`config.mk`:
```
export PLATFORM = ihp-sg13g2
export DESIGN_NAME = mips_instr_encoder
export DESIGN_NICKNAME = d
export VERILOG_FILES = /design/src/rtl/mips_enc_pkg.sv /design/src/rtl/mips_instr_encoder_fifo.sv /design/src/rtl/mips_instr_encoder.sv
export SDC_FILE = /design/constraint.sdc
export NUM_CORES = 1
export LEC_CHECK = 0
export BUFFER_PORTS_ARGS = -buffer_cell sg13g2_buf_4
export CAP_MARGIN = 20
export CELL_PAD_IN_SITES_DETAIL_PLACEMENT = 0
export CELL_PAD_IN_SITES_GLOBAL_PLACEMENT = 1
export CORE_AREA = 24 24 211 214
export CTS_BUF_LIST = sg13g2_buf_16
export DETAILED_ROUTE_END_ITERATION = 8
export DIE_AREA = 0 0 235 238
export PLACE_DENSITY = 0.89
export SYNTH_ARGS = -nofsm -noshare
export SYNTH_HDL_FRONTEND = slang
export SYNTH_SLANG_ARGS = --single-unit
```
`constraint.sdc`:
```
create_clock -name clk -period 2.55 [get_ports clk]
set_clock_uncertainty 0.1 [all_clocks]
set_input_delay 0.51 -clock clk [delete_from_list [all_inputs] [get_ports clk]]
set_output_delay 0.51 -clock clk [all_outputs]
set_load 0.01 [all_outputs]
```
`src/rtl/mips_enc_pkg.sv`:
```
// Shared constants for the MIPS instruction encoder:
// class bit positions, opcode prefixes and word width.
package mips_enc_pkg;

    localparam int WORD_W = 32;

    localparam int CLS_R  = 0;
    localparam int CLS_B1 = 1;
    localparam int CLS_J  = 2;
    localparam int CLS_B2 = 3;
    localparam int CLS_I  = 4;
    localparam int CLS_F  = 5;
    localparam int CLS_M  = 6;

    localparam logic [5:0] OP_R  = 6'b000000;
    localparam logic [5:0] OP_F  = 6'b010001;
    localparam logic [5:0] OP_B1 = 6'b000001;
    localparam logic [4:0] OP_J  = 5'b00001;
    localparam logic [3:0] OP_B2 = 4'b0001;
    localparam logic [2:0] OP_I  = 3'b001;
    localparam logic [1:0] OP_M  = 2'b10;

endpackage

```
`src/rtl/mips_instr_encoder_fifo.sv`:
```
// Output buffer for encoded words: registered occupancy,
// pointers wrapping modulo DEPTH, no write-through when full.
module enc_fifo
    import mips_enc_pkg::*;
#(
    parameter int W     = WORD_W,
    parameter int DEPTH = 4
) (
    input  logic         clk,
    input  logic         rst_n,
    input  logic         push_i,
    input  logic [W-1:0] data_i,
    input  logic         pop_i,
    output logic         full_o,
    output logic         valid_o,
    output logic [W-1:0] data_o
);

    localparam int AW = $clog2(DEPTH);

    logic [W-1:0]  mem_q [DEPTH];
    logic [AW-1:0] wr_q, rd_q;
    logic [AW:0]   cnt_q, cnt_d;
    logic          do_push, do_pop;

    assign full_o  = (cnt_q == (AW+1)'(DEPTH));
    assign valid_o = (cnt_q != '0);
    assign data_o  = mem_q[rd_q];

    assign do_push = push_i && !full_o;
    assign do_pop  = pop_i && valid_o;
    assign cnt_d   = cnt_q + (AW+1)'(do_push) - (AW+1)'(do_pop);

    always_ff @(posedge clk) begin
        if (!rst_n) begin
            wr_q  <= '0;
            rd_q  <= '0;
            cnt_q <= '0;
        end else begin
            cnt_q <= cnt_d;
            if (do_push) wr_q <= wr_q + 1'b1;
            if (do_pop)  rd_q <= rd_q + 1'b1;
        end
    end

    // Storage needs no reset: occupancy gates visibility.
    always_ff @(posedge clk) begin
        if (do_push) mem_q[wr_q] <= data_i;
    end

endmodule

```
`src/rtl/mips_instr_encoder.sv`:
```
// Encodes one-hot class requests into MIPS words, buffers
// them in enc_fifo and keeps issue/error statistics.
module mips_instr_encoder
    import mips_enc_pkg::*;
#(
    parameter int DEPTH = 4
) (
    input  logic              clk,
    input  logic              rst_n,
    input  logic              in_valid,
    output logic              in_ready,
    input  logic [6:0]        cls,
    input  logic [3:0]        sub,
    input  logic [4:0]        rs,
    input  logic [4:0]        rt,
    input  logic [4:0]        rd,
    input  logic [4:0]        shamt,
    input  logic [5:0]        funct,
    input  logic [15:0]       imm,
    input  logic [25:0]       target,
    output logic              out_valid,
    input  logic              out_ready,
    output logic [WORD_W-1:0] instr,
    output logic              err_pulse,
    output logic [15:0]       issued_cnt,
    output logic [15:0]       err_cnt
);

    logic              full, acc, legal;
    logic [WORD_W-1:0] word_d;
    logic              errp_q;
    logic [15:0]       iss_q, err_q;

    assign legal    = (cls != '0) && ((cls & (cls - 7'd1)) == '0);
    assign in_ready = rst_n && !full;
    assign acc      = in_valid && in_ready;

    // Only a legal one-hot class reaches the decoder.
    always_comb begin
        word_d = '0;
        if (legal) begin
            unique case (1'b1)
                cls[CLS_R]:  word_d = {OP_R, rs, rt, rd, shamt, funct};
                cls[CLS_F]:  word_d = {OP_F, rs, rt, rd, shamt, funct};
                cls[CLS_B1]: word_d = {OP_B1, rs, rt, imm};
                cls[CLS_J]:  word_d = {OP_J, sub[0], target};
                cls[CLS_B2]: word_d = {OP_B2, sub[1:0], rs, rt, imm};
                cls[CLS_I]:  word_d = {OP_I, sub[2:0], rs, rt, imm};
                cls[CLS_M]:  word_d = {OP_M, sub, rs, rt, imm};
                default:     word_d = '0;
            endcase
        end
    end

    enc_fifo #(
        .W     (WORD_W),
        .DEPTH (DEPTH)
    ) u_fifo (
        .clk     (clk),
        .rst_n   (rst_n),
        .push_i  (acc && legal),
        .data_i  (word_d),
        .pop_i   (out_ready),
        .full_o  (full),
        .valid_o (out_valid),
        .data_o  (instr)
    );

    always_ff @(posedge clk) begin
        if (!rst_n) begin
            errp_q <= 1'b0;
            iss_q  <= '0;
            err_q  <= '0;
        end else begin
            errp_q <= acc && !legal;
            if (acc && legal && iss_q != 16'hFFFF)
                iss_q <= iss_q + 16'd1;
            if (acc && !legal && err_q != 16'hFFFF)
                err_q <= err_q + 16'd1;
        end
    end

    assign err_pulse  = errp_q;
    assign issued_cnt = iss_q;
    assign err_cnt    = err_q;

endmodule
```
==> results of run 1 <==
==> where the power goes <==
part | total (µW) | internal (µW) | switching [µW]
Combinational | 243 | 123 | 120
Sequential | 3650 | 3640 | 7.00
Clock | 3840 | 2790 | 1050
Total | 7730 | 6550 | 1170
==> area by class of cell <==
type                            count  area [µm²]  area share
Sequential cell                   170        8328      0.3968
Multi-Input combinational cell    445        6405      0.3052
Timing Repair Buffer              209        2640      0.1258
Clock buffer                       49        2223      0.1059
Tie cell                          170        1234     0.05878
Inverter                           19       105.2    0.005014
Clock inverter                     10       54.43    0.002593
==> final timing paths <==
check | start | endpoint | slack, ps | cells past startpoint
max | flip-flop | instr[14] | 470 | 3
min | u_fifo.mem_q[3][22] | u_fifo.mem_q[3][22] | 210 | 1
max reg2reg | u_fifo.cnt_q[1] | u_fifo.mem_q[3][31] | 610 | 7
min reg2reg | u_fifo.mem_q[3][22] | u_fifo.mem_q[3][22] | 210 | 1
==> routing by layer <==
layer   track usage  share of wire
Metal3       0.1125           0.42
Metal4    0.0005367          0.014
Metal5            0              0
Metal2       0.1904           0.57
==> registers in the layout (all words and copies together), names as in the netlist, named ones only <==
register / count
err_cnt: 16
err_pulse: 1
issued_cnt: 16
u_fifo.cnt_q: 3
u_fifo.mem_q: 128
u_fifo.rd_q: 2
u_fifo.wr_q: 2
==> layout by cell type, fill, tap and decap left out, types with 4 or more instances in the layout <==
master / n
a21o_1: 9
a21oi_1: 37
a22oi_1: 26
and2_1: 15
and3_1: 9
and4_1: 6
buf_1: 48
buf_16: 49
buf_2: 10
buf_4: 150
dfrbpq_1: 170
inv_1: 28
mux2_1: 141
mux4_1: 32
nand2_1: 34
nand3_1: 24
nand3b_1: 5
nand4_1: 8
nor2_1: 41
nor3_1: 10
nor4_1: 4
o21ai_1: 18
tiehi: 170
==> cells by family (layout without fill, tap and decap cells) <==
family,count (synthesis),after routing
XOR/XNOR,5,5
buffers and inverters,80,287
flip-flops,170,170
AO/OA/AOI/OAI,95,95
AND/OR/NAND/NOR,172,172
other,1,170
multiplexers,173,173
==> metrics by stage <==
stage                     instances  hold WS [ps]  area, µm²
final                          1072         212.7      20990
after floorplan                 865         198.7      17030
after global routing           1072         222.5      20990
after CTS                      1072         216.6      20990
after detailed placement       1013         209.4      18710
after global placement         1013         208.1      18710
==> run metrics, run 1 <==
max-cap viol count 0; Synth Register Bits 170; Via-to-Cell Ratio 5.700; Crit Path Max Fanout 8; CP required 1940 ps; DRC Markers 0; Total GRT Usage 0.07397; # diodes 0; fraction of layout instances using a drive strength above 1 0.2024; Die W ~240 µm; mux share of post-synthesis cell area 0.2391; initial core utilization 0.4570; CTS Buffer Depth 3; global-route wire length before repair 47450 µm; PnR Total Power 7730 µW; worst path cell trace buf_1 > mux4_1 > buf_4; Slowest cell on crit path buf_1; worst slew pin tran 411.0 ps; DRT iter0 DRCs 278; clock-pin slew on the worst setup and hold paths around 20 ps; failing checks fanout limit; Row Count approximately 50; Peak VDD IR 0.004114 V; Layout area overhead 32.81%; post-CTS resize count 0; post-synthesis cell area roughly 16000 µm²; top-area cell type share of the netlist area 0.5270; Die Footprint roughly 56000 µm²; max-slew violation count 0; Hold Vio Cnt, Final 0; clock sink count 170; Power Density 368.3 nW/µm²; Synth warnings 1; Static Leak 1.022 µW; WL/cell 29.21 µm; post-detail-place hpwl around 24000 µm; initial antenna violation count 0; postcts setup bufs 0; hold buffer count at cts 0; worst rel slew slack 0.8361; count leader, synth dfrbpq_1; Worst Setup End Kind output port; CTS tree done; GP Congestion 0.5294; grt ovf 0; final net count ~1100; fill count roughly 1700; PortBufs 149; routed wire length between 30000 and 40000 µm; H-tree depth 5; sequential share of the synthesized area 0.5270; largest net degree at the start of global routing 17; # setup viols final 0; max-fanout violation count 1; synth unique cells 37; Place WS 251.0 ps; outcome finished with violations; final worst-path cycle share 0.8139; via count 6110; RSZ-0062 raised after global routing false; Cells after Synth a little under 700; Final WS setup 474.5 ps; I/O pin count 150; TNS Setup 0 ps; worst skew pair latency 290 ps; total iterations of the first detailed-routing run 4; CP bufs+invs 2; largest family of logic cells by synthesized area multiplexers; number of global-route vias before repair roughly 6600; highest clock rate slightly below 500 MHz; crit path time final 2075 ps; simple-gate share of the synthesized area 0.1004; commonest cells in the netlist 170 x dfrbpq_1, 141 x mux2_1, 41 x nor2_1; post-synth top area cell dfrbpq_1; syn_area_per_cell 22.71 µm²; top cells by area, synth dfrbpq_1 53%, mux2_1 16%, mux4_1 7.7%; post-synthesis compound-gate area fraction 0.06125; crit path kind reg2out; crit path DAT 1470 ps; CP max stage delay around 410 ps; core area around 35000 µm²; Worst Setup Start Kind flip-flop; Metal4 routed WL 446 µm; Num CTS Buffers 49; cell family with most CP delay buffers and inverters; Hold Crit Class reg2reg; Tap Count 0; Metal2 WL 17720 µm; WL Metal3 between 10000 and 15000 µm; post-layout util 0.6069; XOR/XNOR share of the synthesized area 0.004593; Routed Antenna Nets 0; clk root buf buf_16; ys flop type dfrbpq_1; chip height 238 µm
Note: power is estimated with default switching activity, not from simulation.
==> run 2: changes to the inputs <==
- CORE_AREA: 24 24 211 214 -> 24 24 217 220
- DIE_AREA: 0 0 235 238 -> 0 0 241 244
- PLACE_DENSITY: 0.89 -> 0.87
- clock period: 2.55 -> 1.71 ns (I/O delays scaled with it)
==> run 2 against run 1 <==
- the flow still finishes with violations (fanout limit)
- sequential cell count unchanged
- clock power up 49%
- critical path depth grew 5
- utilization is 2.2 points lower
- wire length increased by 0.73%
- global-route usage fell by 0.27 points
- hold slack got worse by 80 ps
- combinational power up 58%
- sequential power grew 49%
- critical path type is now reg2reg
- critical endpoint is now issued_cnt[8]
- largest power group unchanged
==> run metrics, run 2 (synthesis gave the netlist of run 1 again) <==
commonest non-fill, non-tap cell in the layout tiehi; Metal2 WL 17130 µm (-3.3%); post-detail-place hpwl 24260 µm (+0.50%); routed wire length 31540 µm (+0.73%); Slowest cell on crit path and4_2; max-slew violation count 0 (unchanged); CTS Buffer Depth 3 (unchanged); total iterations of the first detailed-routing run 4 (unchanged); worst r2r src issued_cnt[2]; Power Density 531.6 nW/µm² (+44%); global-route wire length before repair 47770 µm (+0.68%); failing checks fanout limit; Total GRT Usage 0.07125 (-0.002714); # setup viols final 0 (unchanged); CP required 1770 ps (-170 ps); Cell Count, Final, Fillers Out 1108 (+3.4%); worst path cell trace nand4_1 > nor2_2 > and4_2 > a221oi_1 > buf_2 > buf_1 > a21o_1 > a21oi_1; Row Count 51 (+4.1%); H-tree depth 5 (unchanged); initial core utilization 0.4248 (-0.03212); number of global-route vias before repair 6671 (+1.4%); outcome finished with violations; most frequent cells in the layout 170 x tiehi, 169 x dfrbpq_1, 161 x buf_4; Worst Setup End Kind flip-flop; HP Start in_valid; worst skew pair latency 290 ps (about the same); chip height 244 µm (+2.5%); PortBufs 149 (unchanged); via count 6026 (-1.4%); Placed Cells 1047 (+3.4%); fin area 21740 µm² (+3.6%); Hold Vio Cnt, Final 0 (unchanged); clk root buf buf_16; worst rel slew slack 0.8916 (+0.05556); CP Launch Point issued_cnt[2]; DRC Markers 0 (unchanged); DRT iter0 DRCs 229 (-18%); fill count 1866 (+11%); final worst-path cycle share 0.9472; Die W 241 µm (+2.6%); max FFs per register 128 (unchanged); # diodes 0 (unchanged); Metal4 routed WL 93 µm (-79%); final net count 1183 (+3.1%); CTS tree done; Worst Setup Start Kind flip-flop; WL/cell 28.46 µm (-2.5%); Crit Path Max Fanout 7 (-1); CP bufs+invs 2 (unchanged); clock-pin slew on the worst setup and hold paths 20 ps (about the same); crit path time final 1620 ps; Biggest register u_fifo.mem_q; grt ovf 0 (unchanged); initial antenna violation count 0 (unchanged); max-cap viol count 0 (unchanged); max-fanout violation count 1 (unchanged); Routed Antenna Nets 0 (unchanged); core area 37200 µm² (+7.6%); largest net degree at the start of global routing 17 (unchanged); worst slew pin tran 271.7 ps (-139.3 ps); GP Congestion 0.5585 (+5.5%); Static Leak 1.150 µW (+13%); crit path DAT 1680 ps (+210 ps); Hold Crit Class in2reg; Cell Area, Placed 19430 µm² (+3.8%); hold buffer count at cts 0 (unchanged); CP max stage delay 260 ps (-150 ps); Tap Count 0 (unchanged); Num CTS Buffers 49 (unchanged); I/O pin count 150 (unchanged); Peak VDD IR 0.009078 V (+120%); Die Footprint 58800 µm² (+5.1%); clock sink count 170 (unchanged); crit path kind reg2reg; WL Metal3 14310 µm (+8.9%); cell family with most CP delay simple AND/OR/NAND/NOR gates; post-layout util 0.5844 (-0.02246); Layout area overhead 37.57%; highest clock rate 617.4 MHz; Via-to-Cell Ratio 5.439 (-4.6%); fraction of layout instances using a drive strength above 1 0.2392 (+0.03674)
run 2: cell count changes in the layout (fill, tap and decap cells not counted), moves of 9 or more:
| cell | before | now |
|---|---|---|
| buf_1 | 48 | 39 |
| buf_2 | 10 | 22 |
| buf_8 | 1 | 22 |
| buf_4 | 150 | 161 |
run 2: metrics by stage:
step	hold slack (ps)	total power (µW)	setup slack, ps	setup TNS [ps]
2_1_floorplan	198.7	5665	-0.5808	-17.42
3_3_place_gp	208.0	5851	-154.3	-9476
3_5_place_dp	210.6	5855	-106.0	-9508
4_1_cts	117.6	11600	20.88	0
5_1_grt	118.0	11820	-17.67	-53.80
6_report	132.3	11560	90.33	0
run 2: timing repair:
item | in CTS | in global routing
gates resized for setup | 3 | 5
pin swaps | 0 | 1
setup buffers | 0 | 2
hold endpoints to repair | 0 | 0
setup endpoints to repair | 13 | 23
run 2: layout make-up:
cell class              count  area [µm²]  area share
flip-flops and latches    170        8330      0.3832
multi-input cells         445        6410      0.2949
repair buffers            245        3384      0.1557
clock buffers              49        2223      0.1022
tie cells                 170        1234     0.05675
inverters                  19       105.2    0.004841
clock inverters            10       54.43    0.002504
run 2: worst register-to-register path, delay by kind of cell (launching register included):
kind,cells,stage delay (ps)
compound gates,3,310
buf+inv,2,260
flops,1,230
simple gates,3,620
run 2: power breakdown:
| group | switching [µW] | internal [µW] |
|---|---|---|
| Combinational | 181 | 202 |
| Sequential | 10.2 | 5430 |
| Clock | 1570 | 4160 |
| Total | 1760 | 9790 |
run 2: final timing paths:
| check | cells past startpoint | to | slack (ps) |
|---|---|---|---|
| worst max-delay path | 8 | issued_cnt[8] | 90 |
| worst min-delay path | 2 | err_pulse | 130 |
| worst max register to register | 8 | issued_cnt[8] | 90 |
| worst min register to register | 1 | u_fifo.mem_q[1][8] | 210 |
run 2: layer usage:
layer   track usage  vias up  part of all wire
Metal5            0        -                 0
Metal4            0        0            0.0029
Metal3       0.1172       32              0.45
Metal2       0.1739     2656              0.54
Metal1            -     3338                 -
